$ cat src/rtl/slave_axi_stream_if.sv
// AXI-Stream receive-side bundle: upstream beat handshake plus the
// downstream first-word-fall-through FIFO port.
interface slave_axi_stream_if #(
    parameter int N = 4
) ();
    logic             tvalid;
    logic             tready;
    logic [8*N-1:0]   tdata;
    logic [N-1:0]     tstrb;
    logic [N-1:0]     tkeep;
    logic             tlast;
    logic             tid;
    logic             tdest;
    logic             tuser;

    logic             out_valid;
    logic             out_ready;
    logic [8*N-1:0]   out_data;
    logic [N-1:0]     out_keep;
    logic             out_last;

    modport slave (
        input  tvalid, tdata, tstrb, tkeep, tlast, tid, tdest, tuser,
        output tready,
        output out_valid, out_data, out_keep, out_last,
        input  out_ready
    );

    modport master (
        output tvalid, tdata, tstrb, tkeep, tlast, tid, tdest, tuser,
        input  tready,
        input  out_valid, out_data, out_keep, out_last,
        output out_ready
    );
endinterface

$ cat src/rtl/slave_axi_stream.sv
// AXI-Stream slave: receive FIFO (first-word fall-through), per-packet beat
// and byte accounting, and a sticky protocol-violation monitor.
module slave_axi_stream #(
    parameter int n     = 4,
    parameter int DEPTH = 4
) (
    input  logic                aclk_i,
    input  logic                areset_i,
    slave_axi_stream_if.slave   s,
    output logic                pkt_done_o,
    output logic [15:0]         pkt_beats_o,
    output logic [15:0]         pkt_bytes_o,
    output logic                pkt_id_o,
    output logic                pkt_dest_o,
    output logic                protocol_err_o
);
    localparam int AW = $clog2(DEPTH);
    localparam int EW = 8*n + n + 1;
    localparam int HW = 8*n + n + 2;
    localparam logic [AW:0] FULL_FILL = (AW+1)'(DEPTH);

    logic [EW-1:0]  mem_q [DEPTH];
    logic [AW-1:0]  wr_ptr_q, wr_ptr_d, rd_ptr_q, rd_ptr_d;
    logic [AW:0]    fill_q, fill_d;
    logic [15:0]    beat_cnt_q, beat_cnt_d, byte_cnt_q, byte_cnt_d;
    logic [15:0]    pkt_beats_q, pkt_beats_d, pkt_bytes_q, pkt_bytes_d;
    logic           pkt_done_q, pkt_done_d, pkt_id_q, pkt_id_d, pkt_dest_q, pkt_dest_d;
    logic           in_pkt_q, in_pkt_d, first_id_q, first_id_d, first_dest_q, first_dest_d;
    logic           err_q, err_d, stall_q, stall_d;
    logic [HW-1:0]  held_q, held_now;

    logic           tready_w, accept, null_beat, store, pop, out_valid_w;
    logic [16:0]    beat_sum, byte_sum;
    logic [15:0]    beat_inc, byte_inc;

    // tready looks only at registered fill, so a pop while full frees a slot next cycle
    assign tready_w    = (fill_q < FULL_FILL) && !areset_i;
    assign accept      = s.tvalid && tready_w;
    assign null_beat   = (s.tkeep == '0) && (s.tstrb == '0) && !s.tlast;
    assign store       = accept && !null_beat;
    assign out_valid_w = (fill_q != '0);
    assign pop         = out_valid_w && s.out_ready;

    assign s.tready    = tready_w;
    assign s.out_valid = out_valid_w;
    assign {s.out_data, s.out_keep, s.out_last} = out_valid_w ? mem_q[rd_ptr_q] : '0;

    assign beat_sum = {1'b0, beat_cnt_q} + 17'd1;
    assign byte_sum = {1'b0, byte_cnt_q} + 17'($countones(s.tkeep));
    assign beat_inc = beat_sum[16] ? 16'hFFFF : beat_sum[15:0];
    assign byte_inc = byte_sum[16] ? 16'hFFFF : byte_sum[15:0];
    assign held_now = {s.tdata, s.tkeep, s.tlast, s.tuser};

    // FIFO storage; contents need no reset because fill gates visibility
    always_ff @(posedge aclk_i) begin
        if (store) begin
            mem_q[wr_ptr_q] <= {s.tdata, s.tkeep, s.tlast};
        end
    end

    // FIFO pointers and occupancy; store and pop together keep fill unchanged
    always_comb begin
        wr_ptr_d = wr_ptr_q;
        rd_ptr_d = rd_ptr_q;
        fill_d   = fill_q;
        if (store) wr_ptr_d = wr_ptr_q + 1'b1;
        if (pop)   rd_ptr_d = rd_ptr_q + 1'b1;
        case ({store, pop})
            2'b10:   fill_d = fill_q + 1'b1;
            2'b01:   fill_d = fill_q - 1'b1;
            default: fill_d = fill_q;
        endcase
    end

    // Packet accounting: running totals fold into the published report on tlast
    always_comb begin
        beat_cnt_d   = beat_cnt_q;
        byte_cnt_d   = byte_cnt_q;
        in_pkt_d     = in_pkt_q;
        first_id_d   = first_id_q;
        first_dest_d = first_dest_q;
        pkt_done_d   = 1'b0;
        pkt_beats_d  = pkt_beats_q;
        pkt_bytes_d  = pkt_bytes_q;
        pkt_id_d     = pkt_id_q;
        pkt_dest_d   = pkt_dest_q;
        if (store) begin
            if (!in_pkt_q) begin
                first_id_d   = s.tid;
                first_dest_d = s.tdest;
            end
            if (s.tlast) begin
                pkt_done_d  = 1'b1;
                pkt_beats_d = beat_inc;
                pkt_bytes_d = byte_inc;
                pkt_id_d    = in_pkt_q ? first_id_q   : s.tid;
                pkt_dest_d  = in_pkt_q ? first_dest_q : s.tdest;
                beat_cnt_d  = '0;
                byte_cnt_d  = '0;
                in_pkt_d    = 1'b0;
            end else begin
                beat_cnt_d  = beat_inc;
                byte_cnt_d  = byte_inc;
                in_pkt_d    = 1'b1;
            end
        end
    end

    // Protocol monitor: stalled beat must stay put, no strobe without keep, sideband fixed per packet
    always_comb begin
        err_d   = err_q;
        stall_d = s.tvalid && !tready_w;
        if (stall_q && (!s.tvalid || (held_now != held_q))) err_d = 1'b1;
        if (accept && ((s.tstrb & ~s.tkeep) != '0)) err_d = 1'b1;
        if (accept && in_pkt_q && ((s.tid != first_id_q) || (s.tdest != first_dest_q))) err_d = 1'b1;
    end

    // State registers with synchronous active-high reset
    always_ff @(posedge aclk_i) begin
        if (areset_i) begin
            wr_ptr_q     <= '0;
            rd_ptr_q     <= '0;
            fill_q       <= '0;
            beat_cnt_q   <= '0;
            byte_cnt_q   <= '0;
            in_pkt_q     <= 1'b0;
            first_id_q   <= 1'b0;
            first_dest_q <= 1'b0;
            pkt_done_q   <= 1'b0;
            pkt_beats_q  <= '0;
            pkt_bytes_q  <= '0;
            pkt_id_q     <= 1'b0;
            pkt_dest_q   <= 1'b0;
            err_q        <= 1'b0;
            stall_q      <= 1'b0;
            held_q       <= '0;
        end else begin
            wr_ptr_q     <= wr_ptr_d;
            rd_ptr_q     <= rd_ptr_d;
            fill_q       <= fill_d;
            beat_cnt_q   <= beat_cnt_d;
            byte_cnt_q   <= byte_cnt_d;
            in_pkt_q     <= in_pkt_d;
            first_id_q   <= first_id_d;
            first_dest_q <= first_dest_d;
            pkt_done_q   <= pkt_done_d;
            pkt_beats_q  <= pkt_beats_d;
            pkt_bytes_q  <= pkt_bytes_d;
            pkt_id_q     <= pkt_id_d;
            pkt_dest_q   <= pkt_dest_d;
            err_q        <= err_d;
            stall_q      <= stall_d;
            held_q       <= held_now;
        end
    end

    assign pkt_done_o     = pkt_done_q;
    assign pkt_beats_o    = pkt_beats_q;
    assign pkt_bytes_o    = pkt_bytes_q;
    assign pkt_id_o       = pkt_id_q;
    assign pkt_dest_o     = pkt_dest_q;
    assign protocol_err_o = err_q;
endmodule

$ cat src/flat_wrapper.sv
// flat-port wrapper written by rule: the top's interface ports become plain ports
module slave_axi_stream_flat 
#(
    parameter int n     = 4,
    parameter int DEPTH = 4
)
  (aclk_i, areset_i, pkt_done_o, pkt_beats_o, pkt_bytes_o, pkt_id_o, pkt_dest_o, protocol_err_o, s_tvalid, s_tdata, s_tstrb, s_tkeep, s_tlast, s_tid, s_tdest, s_tuser, s_tready, s_out_valid, s_out_data, s_out_keep, s_out_last, s_out_ready);
  slave_axi_stream_if s_i ();
  input  logic aclk_i;
  input  logic areset_i;
  output logic pkt_done_o;
  output logic [15:0] pkt_beats_o;
  output logic [15:0] pkt_bytes_o;
  output logic pkt_id_o;
  output logic pkt_dest_o;
  output logic protocol_err_o;
  input wire logic [$bits(s_i.tvalid)-1:0] s_tvalid;
  input wire logic [$bits(s_i.tdata)-1:0] s_tdata;
  input wire logic [$bits(s_i.tstrb)-1:0] s_tstrb;
  input wire logic [$bits(s_i.tkeep)-1:0] s_tkeep;
  input wire logic [$bits(s_i.tlast)-1:0] s_tlast;
  input wire logic [$bits(s_i.tid)-1:0] s_tid;
  input wire logic [$bits(s_i.tdest)-1:0] s_tdest;
  input wire logic [$bits(s_i.tuser)-1:0] s_tuser;
  output wire logic [$bits(s_i.tready)-1:0] s_tready;
  output wire logic [$bits(s_i.out_valid)-1:0] s_out_valid;
  output wire logic [$bits(s_i.out_data)-1:0] s_out_data;
  output wire logic [$bits(s_i.out_keep)-1:0] s_out_keep;
  output wire logic [$bits(s_i.out_last)-1:0] s_out_last;
  input wire logic [$bits(s_i.out_ready)-1:0] s_out_ready;
  assign s_i.tvalid = s_tvalid;
  assign s_i.tdata = s_tdata;
  assign s_i.tstrb = s_tstrb;
  assign s_i.tkeep = s_tkeep;
  assign s_i.tlast = s_tlast;
  assign s_i.tid = s_tid;
  assign s_i.tdest = s_tdest;
  assign s_i.tuser = s_tuser;
  assign s_tready = s_i.tready;
  assign s_out_valid = s_i.out_valid;
  assign s_out_data = s_i.out_data;
  assign s_out_keep = s_i.out_keep;
  assign s_out_last = s_i.out_last;
  assign s_i.out_ready = s_out_ready;
  slave_axi_stream #(.n(n), .DEPTH(DEPTH)) u_core (.aclk_i(aclk_i), .areset_i(areset_i), .s(s_i), .pkt_done_o(pkt_done_o), .pkt_beats_o(pkt_beats_o), .pkt_bytes_o(pkt_bytes_o), .pkt_id_o(pkt_id_o), .pkt_dest_o(pkt_dest_o), .protocol_err_o(protocol_err_o));
endmodule
$ cat config.mk
export PLATFORM = ihp-sg13g2
export DESIGN_NAME = slave_axi_stream_flat
export DESIGN_NICKNAME = d
export VERILOG_FILES = /design/src/rtl/slave_axi_stream_if.sv /design/src/rtl/slave_axi_stream.sv /design/src/flat_wrapper.sv
export SDC_FILE = /design/constraint.sdc
export NUM_CORES = 1
export LEC_CHECK = 0
export BUFFER_PORTS_ARGS = -buffer_cell sg13g2_buf_1
export CORE_MARGIN = 20
export CORE_UTILIZATION = 59
export CTS_CLUSTER_DIAMETER = 30
export DETAILED_ROUTE_END_ITERATION = 7
export PLACE_DENSITY_LB_ADDON = 0.12
export RECOVER_POWER = 100
export REMOVE_ABC_BUFFERS = 1
export SETUP_SLACK_MARGIN = 0.1
export SYNTH_ARGS = -nofsm -noshare
export SYNTH_HDL_FRONTEND = slang
export SYNTH_SLANG_ARGS = --single-unit
export TNS_END_PERCENT = 100
$ cat constraint.sdc
create_clock -name aclk_i -period 1.95 [get_ports aclk_i]
set_clock_uncertainty 0.15 [all_clocks]
set_input_delay 0.39 -clock aclk_i [delete_from_list [all_inputs] [get_ports aclk_i]]
set_output_delay 0.39 -clock aclk_i [all_outputs]
set_load 0.03 [all_outputs]
==> results of run 1 <==
-- state kept, by name, summed over array words and instances (netlist names), named ones only --
name and count:
u_core.pkt_bytes_o 16, u_core.byte_cnt_q 16, u_core.wr_ptr_q 2, u_core.first_id_q 1
u_core.mem_q 148, u_core.protocol_err_o 1, u_core.first_dest_q 1, u_core.beat_cnt_q 16
u_core.in_pkt_q 1, u_core.pkt_dest_o 1, u_core.stall_q 1, u_core.pkt_id_o 1
u_core.pkt_beats_o 16, u_core.fill_q 3, u_core.rd_ptr_q 2, u_core.pkt_done_o 1
u_core.held_q 38
-- where the power goes --
part,internal [mW],total [mW],switching (mW)
Clock,7.87,10.5,2.64
Combinational,0.967,1.76,0.791
Sequential,8.33,8.60,0.271
-- layer usage --
metal   GRT usage, %  vias up
Metal1             -     4919
Metal2          27.4     4314
Metal5             0        -
Metal3          14.9      206
Metal4        0.0903        4
-- cells in the final DEF, fill, tap and decap left out, types with 37 or more instances in the layout --
cell      instances
tiehi           267
dfrbpq_1        265
buf_1           202
mux2_1          146
buf_16          100
a21oi_1          71
nor2b_1          65
xnor2_1          61
o21ai_1          57
nor2_1           56
nor3_1           49
inv_1            40
buf_2            40
mux4_1           37
-- worst paths after layout --
check | from | endpoint | cells after the start
worst max register to register | u_core.beat_cnt_q[3]$_SDFFE_PP0P_ | u_core.beat_cnt_q[7]$_SDFFE_PP0P_ | 7
worst min-delay path | s_tuser | u_core.held_q[0]$_SDFF_PP0_ | 2
worst max-delay path | u_core.beat_cnt_q[3]$_SDFFE_PP0P_ | u_core.beat_cnt_q[7]$_SDFFE_PP0P_ | 7
worst min register to register | u_core.mem_q[2][3]$_DFFE_PP_ | u_core.mem_q[2][3]$_DFFE_PP_ | 2
-- layout make-up --
cell class                      instances  area (µm²)
Inverter                               19         103
Multi-Input combinational cell        700        9200
Sequential cell                       267       13100
Fill cell                            1378        7500
Tie cell                              267        1940
Timing Repair Buffer                  271        2480
Clock buffer                          112        4780
Clock inverter                         39         256
-- repair_timing --
item                                    in CTS  in global routing
setup buffers                                3                 10
pin swaps                                    0                  1
gates resized for setup                     35                 52
cloned                                       0                  0
endpoints found under the setup margin      37                 49
-- logic make-up after synthesis --
| group | Yosys count | share of synthesized area [%] |
|---|---|---|
| flops | 267 | 55.1 |
| simple gates | 307 | 11.8 |
| mux | 183 | 17.1 |
| compound gates | 140 | 5.54 |
| buf+inv | 143 | 6.12 |
| xor+xnor | 70 | 4.28 |
| other cells | 1 | 0.0306 |
-- stage by stage --
step	utilization, %	cell area, µm²	hold slack [ns]	worst slack [ns]	TNS, ns
6_report	80.9	31800	0.0306	0.143	0
3_5_place_dp	67.8	26700	0.131	0.0509	0
3_3_place_gp	67.8	26700	0.121	0.0909	0
5_1_grt	80.9	31800	0.0112	0.0218	0
4_1_cts	81.0	31900	0.00947	0.0893	0
2_1_floorplan	-	24300	0.112	-1.80	-189.03
==> impl_results.md, run 1 <==
* Die height at 241 µm
* Port-buffer cells at 122
* Worst path cell trace: nand4_1, nor4_1, nand4_1, buf_4, a21oi_1, nor2_1, nor3_1
* Core box area at 0.0393 mm²
* Average wire per standard cell at 27.6 µm
* Metal3 routed WL at 18300 µm
* R2r setup slk at 0.14 ns
* CTS Buf Count at 92
* Leak at 766 nW
* Global route total overflow at 0
* Post-route non-filler standard cell count at 1675
* Post-DRT Antenna Nets at 0
* CTS Root Buffer Type: buf_8
* DIE AREA at 0.0579 mm²
* WS Path Type: reg -> reg
* P&R area growth vs syn at 34.2%
* Top delay family on crit path: simple AND/OR/NAND/NOR gates
* Via count at 9443
* GP Congestion at 0.497
* Cell mode on critical path: nand4_1
* H-Tree Level Count at 4
* 1st-iter DRT viols at 559
* WP data required at 2.04 ns
* Post-synth top cells: dfrbpq_1, mux2_1, nor2b_1
* # IOs at 123
* Rows at 52
* CTS Buffer Depth at 3
* Max-Cap Viols at 0
* Clock Latency Late Sink at 0.39 ns
* Metal4 Wirelength at 1220 µm
* Fin nets at 1666
* Final Hold Fails at 0
* # clock sinks at 267
* RSZ-0062 raised after global routing: true
* DR DRC count at 0
* Reg clk slew, reported paths at 0.02 ns
* Top Layer Used: Metal5
* Tapcell Cnt at 0
* Drt first pass iters at 4
* Post-Syn Area at 0.0237 mm²
* Placed cell count at 1511
* Synth Flop Type: dfrbpq_1
* WL Metal2 at 26800 µm
* Via density at 5.64
* Fmax at 0.553 GHz
* Die X at 241 µm
* Buf+Inv Stages, Crit Path at 1
* Hold Buf Count CTS at 0
* Synth warn at 1
* Initial antenna violation count at 0
* Final worst-path cycle share at 92.7%
* Worst EP arrival at 1.90 ns
* P per Cell Area at 655 mW/mm²
* Most common cell in the netlist: dfrbpq_1
* Largest net degree at the start of global routing at 17
* First-pass GRT wire length at 70000 µm
* Setup Viol. Count Final at 0
* Share of cells above drive strength 1 at 13.0%
* Violated checks: fanout limit
* Max VDD drop at 10.1 mV
* Critical Path Max Stage Delay at 0.37 ns
* Total GRT Usage at 10.2%
* Max-slew violations at 0
* Fin crit period at 1.81 ns
* Worst setup SP type: flop
* Initial Util at 60.3%
* Distinct cell type count after synthesis at 36
* Diodes inserted at 0
* Critical Path Fanout Max at 8
* Seq/Total Area, Yosys at 55.1%
* #FFs+latches synth at 267
* Status: finished, violations left
* Yosys top cell by area: dfrbpq_1
* Synth Instances at 1111
* Dpl hpwl at 31400 µm
* Synth top area cells: dfrbpq_1, mux2_1, mux4_1, xnor2_1, nor2b_1
* Critical Path Sink Type: flop
* Pin slew with the least headroom to its limit at 0.425 ns
* Max-fanout violation count at 1
* Slew Limit Headroom at 83.0%
* CP max-delay cell: nor4_1
* Avg Cell Area, Syn at 21.4 µm²
* Power, Total at 20.9 mW
* Post-synth top area share at 55.1%
* HP Class: in -> reg
* Number of global-route vias before repair at 9934
* CTS tree: done
* Detailed Route WL at 46300 µm
Note: power is estimated with default switching activity, not from simulation.
==> inputs of run 2 (changes only) <==
CORE_MARGIN = unset   (was 20)
==> run 2 against run 1 <==
Effect of this change:
- the run still ends with fanout limit unresolved
- clock power about the same
- global-route usage increased by 0.56 points
- hold slack improved by 0.020 ns
- power decreased by 1.3%
- cell area down 1.3%
- register-to-register slack about the same
- count of clock-buffer cells in the layout fell by 2
- first-iteration DRC count down 18%
- maximum frequency shrank 1.5%
- non-clock buffer count down 10
- routed wire length shrank 2.8%
- flip-flop and latch count unchanged
- largest power group unchanged
==> impl_results.md, run 2 (same netlist as run 1, synthesis figures left out) <==
* Status: finished, violations left
* Violated checks: fanout limit
* Final worst-path cycle share at 94.1% (+1.5 points)
* Fin crit period at 1.84 ns (+0.0283 ns)
* Tapcell Cnt at 0 (unchanged)
* Diodes inserted at 0 (unchanged)
* Metal3 global-route usage at 15.4% (+0.49 points)
* WP data required at 1.41 ns (-0.63 ns)
* H-Tree Level Count at 4 (unchanged)
* Global routing's busiest layer: Metal2
* # clock sinks at 267 (unchanged)
* Share of cells above drive strength 1 at 11.0% (-2.0 points)
* RSZ-0062 raised after global routing: true
* Critical Path Sink Type: output port
* CTS Root Buffer Type: buf_8
* Largest net degree at the start of global routing at 17 (unchanged)
* Pin slew with the least headroom to its limit at 0.395 ns (-0.0303 ns)
* Hold Buf Count CTS at 0 (unchanged)
* DIE AREA at 0.0555 mm² (-4.1%)
* Global route total overflow at 0 (unchanged)
* Die X at 236 µm (-2.1%)
* GR Metal4 Demand/Resource at 0.235% (+0.14 points)
* Critical Path Fanout Max at 8 (unchanged)
* Final hold slack at 0.0511 ns (+0.0205 ns)
* Max-Cap Viols at 0 (unchanged)
* P per Cell Area at 655 mW/mm² (about the same)
* Dpl hpwl at 31200 µm (-0.49%)
* Drt first pass iters at 5 (+1)
* Reg-to-Reg End: u_core.mem_q[1][25]$_DFFE_PP_
* Most frequent cells in the layout: tiehi, dfrbpq_1, buf_1, mux2_1, buf_16
* DR DRC count at 0 (unchanged)
* Number of global-route vias before repair at 9686 (-2.5%)
* 1st-iter DRT viols at 461 (-18%)
* Worst EP arrival at 1.30 ns (-0.60 ns)
* Worst setup SP type: flop
* Worst Reg-to-Reg Cells at 6 (-1)
* Fmax at 0.545 GHz (-1.5%)
* CTS Buf Count at 86 (-6.5%)
* Max-fanout violation count at 1 (unchanged)
* Final Hold Fails at 0 (unchanged)
* Average wire per standard cell at 27.1 µm (-2.0%)
* # IOs at 123 (unchanged)
* Core box area at 0.0393 mm² (unchanged)
* Port-buffer cells at 122 (unchanged)
* CP endpoint: s_out_data[27]
* Die height at 236 µm (-2.1%)
* Via density at 5.59 (-0.81%)
* Fin nets at 1650 (-0.96%)
* Clock Latency Late Sink at 0.39 ns (about the same)
* WS Path Type: reg -> out
* Post-layout util at 79.9% (-1.0 points)
* Max reg flops at 148 (unchanged)
* Most common cell after layout, fill and taps aside: tiehi
* Rows at 52 (unchanged)
* First-pass GRT wire length at 70000 µm (unchanged)
* Initial Util at 60.3% (unchanged)
* Via count at 9294 (-1.6%)
* Leak at 789 nW (+3.1%)
* Slew Limit Headroom at 84.2% (+1.2 points)
* GRT Metal2 Usage at 29.0% (+1.6 points)
* CTS Buffer Depth at 3 (unchanged)
* Setup Viol. Count Final at 0 (unchanged)
* R2r setup slk at 0.15 ns (about the same)
* CTS tree: done
* Largest reg by FF count: u_core.mem_q
* Total GRT Usage at 10.8% (+0.56 points)
* Post-DRT Antenna Nets at 0 (unchanged)
* Max-slew violations at 0 (unchanged)
* Reg clk slew, reported paths at 0.02 ns (about the same)
* Max VDD drop at 18.3 mV (+82%)
* Fin Setup TNS at 0 ns (unchanged)
* HP Class: in -> reg
* Detailed Route WL at 45000 µm (-2.8%)
* GP Congestion at 0.485 (-2.4%)
* Initial antenna violation count at 0 (unchanged)
* P&R area growth vs syn at 32.5%
* RR Startpoint: u_core.fill_q[2]$_SDFFE_PP0P_
* Regs by FF count: u_core.mem_q (148), u_core.held_q (38)
## run 2: through the flow
stage / power (mW) / instance area (µm²) / instances / setup slack (ns)
4_1_cts: 20.7 / 31500 / 1658 / 0.100
5_1_grt: 21.1 / 31400 / 1662 / 0.0448
6_report: 20.6 / 31400 / 1662 / 0.115
3_3_place_gp: 10.1 / 26400 / 1510 / -0.103
3_5_place_dp: 10.2 / 26400 / 1510 / -0.130
2_1_floorplan: 9.73 / 24300 / 1253 / -1.80
## run 2: worst min path at each step
stage                                            start                            to  cells after the start
after floorplan           u_core.mem_q[1][0]$_DFFE_PP_  u_core.mem_q[1][0]$_DFFE_PP_                      2
after global placement    u_core.mem_q[2][1]$_DFFE_PP_  u_core.mem_q[2][1]$_DFFE_PP_                      2
final                                          s_tuser   u_core.held_q[0]$_SDFF_PP0_                      2
after CTS                                      s_tuser   u_core.held_q[0]$_SDFF_PP0_                      2
after global routing                           s_tuser   u_core.held_q[0]$_SDFF_PP0_                      2
after detailed placement  u_core.mem_q[1][1]$_DFFE_PP_  u_core.mem_q[1][1]$_DFFE_PP_                      2
## run 2: area by class of cell
type,count,area (µm²)
repair buffers,261,2150
tie cells,267,1940
clock inverters,38,263
flip-flops and latches,267,13100
multi-input cells,700,9180
inverters,19,103
clock buffers,110,4710
fillers,1376,7910
## run 2: repair_timing
action / 4_1_cts / 5_1_grt
setup buffers: 0 / 4
hold endpoints to repair: 0 / 0
pin swaps: 0 / 1
resized for setup: 38 / 21
cloned: 0 / 0
setup endpoints to repair: 37 / 45
## run 2: per-layer routing
metal | vias to the layer above | routed length, µm
Metal5 | - | 2
Metal4 | 2 | 1330
Metal2 | 4190 | 25800
Metal3 | 220 | 17800
Metal1 | 4882 | -
## run 2: report_power, final
group	internal, mW	switching, mW	total, mW
Sequential	8.33	0.263	8.59
Clock	7.76	2.61	10.4
Combinational	0.865	0.760	1.62
## run 2: worst max-delay path, cell delays in order, from the launching register on
cell and delay [ns]:
dfrbpq_1 0.20, buf_8 0.12, buf_8 0.12, mux4_1 0.25, nor2b_1 0.09, buf_1 0.14
==> inputs of run 3 (changes only) <==
CORE_UTILIZATION = 40   (was 59)
==> run 3 against run 2 <==
Effect of this change:
- the run still ends with fanout limit unresolved
- hold slack gained 0.0055 ns
- cell area grew 3.6%
- register-to-register slack is essentially flat
- routed wire length grew 1.0%
- largest cell class unchanged
- largest power group unchanged
==> impl_results.md, run 3 (same netlist as run 1, synthesis figures left out) <==
* Pre-CTS setup slack at -0.0752 ns (+0.0545 ns)
* Total GRT Usage at 7.85% (-3.0 points)
* Max-slew violations at 0 (unchanged)
* HP Class: in -> reg
* 1st-iter DRT viols at 416 (-9.8%)
* Share of cells above drive strength 1 at 12.8% (+1.8 points)
* Max-Cap Viols at 0 (unchanged)
* Core box area at 0.0588 mm² (+49%)
* WP data required at 1.41 ns (about the same)
* Most frequent cells in the layout: tiehi, dfrbpq_1, buf_1, mux2_1, buf_16
* Post-DRT Antenna Nets at 0 (unchanged)
* Die X at 279 µm (+18%)
* Largest net degree at the start of global routing at 17 (unchanged)
* Post-layout util at 55.4% (-24 points)
* DIE AREA at 0.0776 mm² (+40%)
* Area of the multi-input gates at 0.00919 mm² (+0.12%)
* H-Tree Level Count at 4 (unchanged)
* Die height at 279 µm (+18%)
* Worst EP arrival at 1.29 ns (about the same)
* Critical Path Max Stage Delay at 0.26 ns (about the same)
* RSZ-0062 raised after global routing: true
* Port-buffer cells at 122 (unchanged)
* CTS tree: done
* Average wire per standard cell at 26.5 µm (-2.1%)
* Tapcell Cnt at 0 (unchanged)
* Worst path cell trace: buf_8, buf_1, mux4_1, nor2b_1, buf_2
* Dpl hpwl at 33600 µm (+7.5%)
* Initial antenna violation count at 0 (unchanged)
* Register area at 0.0131 mm² (about the same)
* Worst setup SP type: flop
* Violated checks: fanout limit
* P&R area growth vs syn at 37.2%
* CTS Buf Count at 107 (+24%)
* CTS Buffer Depth at 3 (unchanged)
* Rows at 64 (+23%)
* Pin slew with the least headroom to its limit at 0.399 ns (+0.00424 ns)
* Setup Viol. Count Final at 0 (unchanged)
* Fin crit period at 1.83 ns (-0.00910 ns)
* Critical Path Sink Type: output port
* Final hold slack at 0.0566 ns (+0.00553 ns)
* Reg clk slew, reported paths at 0.02 ns (about the same)
* Drt first pass iters at 4 (-1)
* Final worst-path cycle share at 93.6% (-0.47 points)
* Slew Limit Headroom at 84.1% (-0.17 points)
* Leak at 1900 nW (+140%)
* GP Congestion at 0.479 (-1.2%)
* Max VDD drop at 8.12 mV (-56%)
* Status: finished, violations left
* Initial Util at 40.4% (-20 points)
* Most common cell after layout, fill and taps aside: tiehi
* WS Path Type: reg -> out
* Detailed Route WL at 45500 µm (+1.0%)
* Regs by FF count: u_core.mem_q (148), u_core.held_q (38)
* CTS Root Buffer Type: buf_8
* Via density at 5.28 (-5.6%)
* Fmax at 0.548 GHz (+0.50%)
* Global route total overflow at 0 (unchanged)
* DR DRC count at 0 (unchanged)
* Diodes inserted at 0 (unchanged)
* Layout fillers at 3117 (+130%)
* CP max-delay cell: mux4_1
* P per Cell Area at 667 mW/mm² (+1.8%)
* Max reg flops at 148 (unchanged)
* Fin Setup TNS at 0 ns (unchanged)
* First-pass GRT wire length at 70500 µm (+0.67%)
* Via count at 9060 (-2.5%)
* Final Hold Fails at 0 (unchanged)
* # IOs at 123 (unchanged)
* # clock sinks at 267 (unchanged)
* Critical Path Fanout Max at 8 (unchanged)
* Fin nets at 1702 (+3.2%)
* Clock Latency Late Sink at 0.41 ns (+0.02 ns)
* Number of global-route vias before repair at 9929 (+2.5%)
* Worst setup margin at 0.124 ns (+0.00910 ns)
* Max-fanout violation count at 1 (unchanged)
* Largest reg by FF count: u_core.mem_q
==> run 3: changes by cell type in the layout (fill, tap and decap cells not counted), moves of 3 or more <==
cell,delta
buf_1,+11
buf_16,+18
buf_2,+7
buf_4,-3
buf_8,+4
inv_1,+13
inv_2,+6
inv_4,-3
nor2b_1,-8
nor2b_2,+8
==> run 3: area by class of cell <==
cell class                 count  share of cell area, %
sequential                   267                   40.2
multi-input combinational    700                   28.2
clock buffer                 117                   16.0
timing repair buffer         292                   8.26
tie                          267                   5.95
clock inverter                54                   1.05
inverter                      19                  0.323
==> run 3: worst paths after layout <==
check                           cells past startpoint                           from                              to  slack (ns)
worst min-delay path                                3                          s_tid  u_core.first_id_q$_SDFFE_PP0P_        0.06
worst min register to register                      2   u_core.mem_q[3][3]$_DFFE_PP_    u_core.mem_q[3][3]$_DFFE_PP_        0.13
worst max-delay path                                5                           flop                   s_out_keep[3]        0.12
worst max register to register                      6  u_core.fill_q[2]$_SDFFE_PP0P_   u_core.mem_q[0][29]$_DFFE_PP_        0.14
==> run 3: power by group <==
| group | switching (mW) | internal, mW | total, mW |
|---|---|---|---|
| clock network | 2.82 | 8.59 | 11.4 |
| registers | 0.234 | 8.33 | 8.57 |
| logic | 0.768 | 0.969 | 1.74 |
==> run 3: metal layers <==
metal / wire [µm] / up-vias / GRT usage [%] / part of all wire [%]
Metal1: - / 4999 / - / -
Metal4: 541 / 0 / 0.0111 / 1.2
Metal3: 19900 / 88 / 12.5 / 44
Metal2: 25000 / 3973 / 19.6 / 55
Metal5: 0 / - / 0 / 0
==> run 3: critical path: cells and delay by family, from the launching register on <==
family / cells / cell delay, ns
mux: 1 / 0.26
simple gates: 1 / 0.08
flops: 1 / 0.20
buf+inv: 3 / 0.34
==> run 3: what timing repair did <==
item / in CTS / in global routing
endpoints found under the hold margin: 1 / 0
setup buffers: 6 / 4
hold buffers: 1 / 0
pin swaps: 0 / 2
resized for setup: 43 / 56
setup endpoints to repair: 38 / 40
==> run 3: through the flow <==
stage / instance area [µm²] / instances / power [mW]
floorplan: 24300 / 1253 / 9.73
global placement: 27000 / 1534 / 10.2
detailed placement: 27000 / 1534 / 10.3
CTS: 32800 / 1712 / 21.8
global route: 32600 / 1716 / 22.3
finish: 32600 / 1716 / 21.7
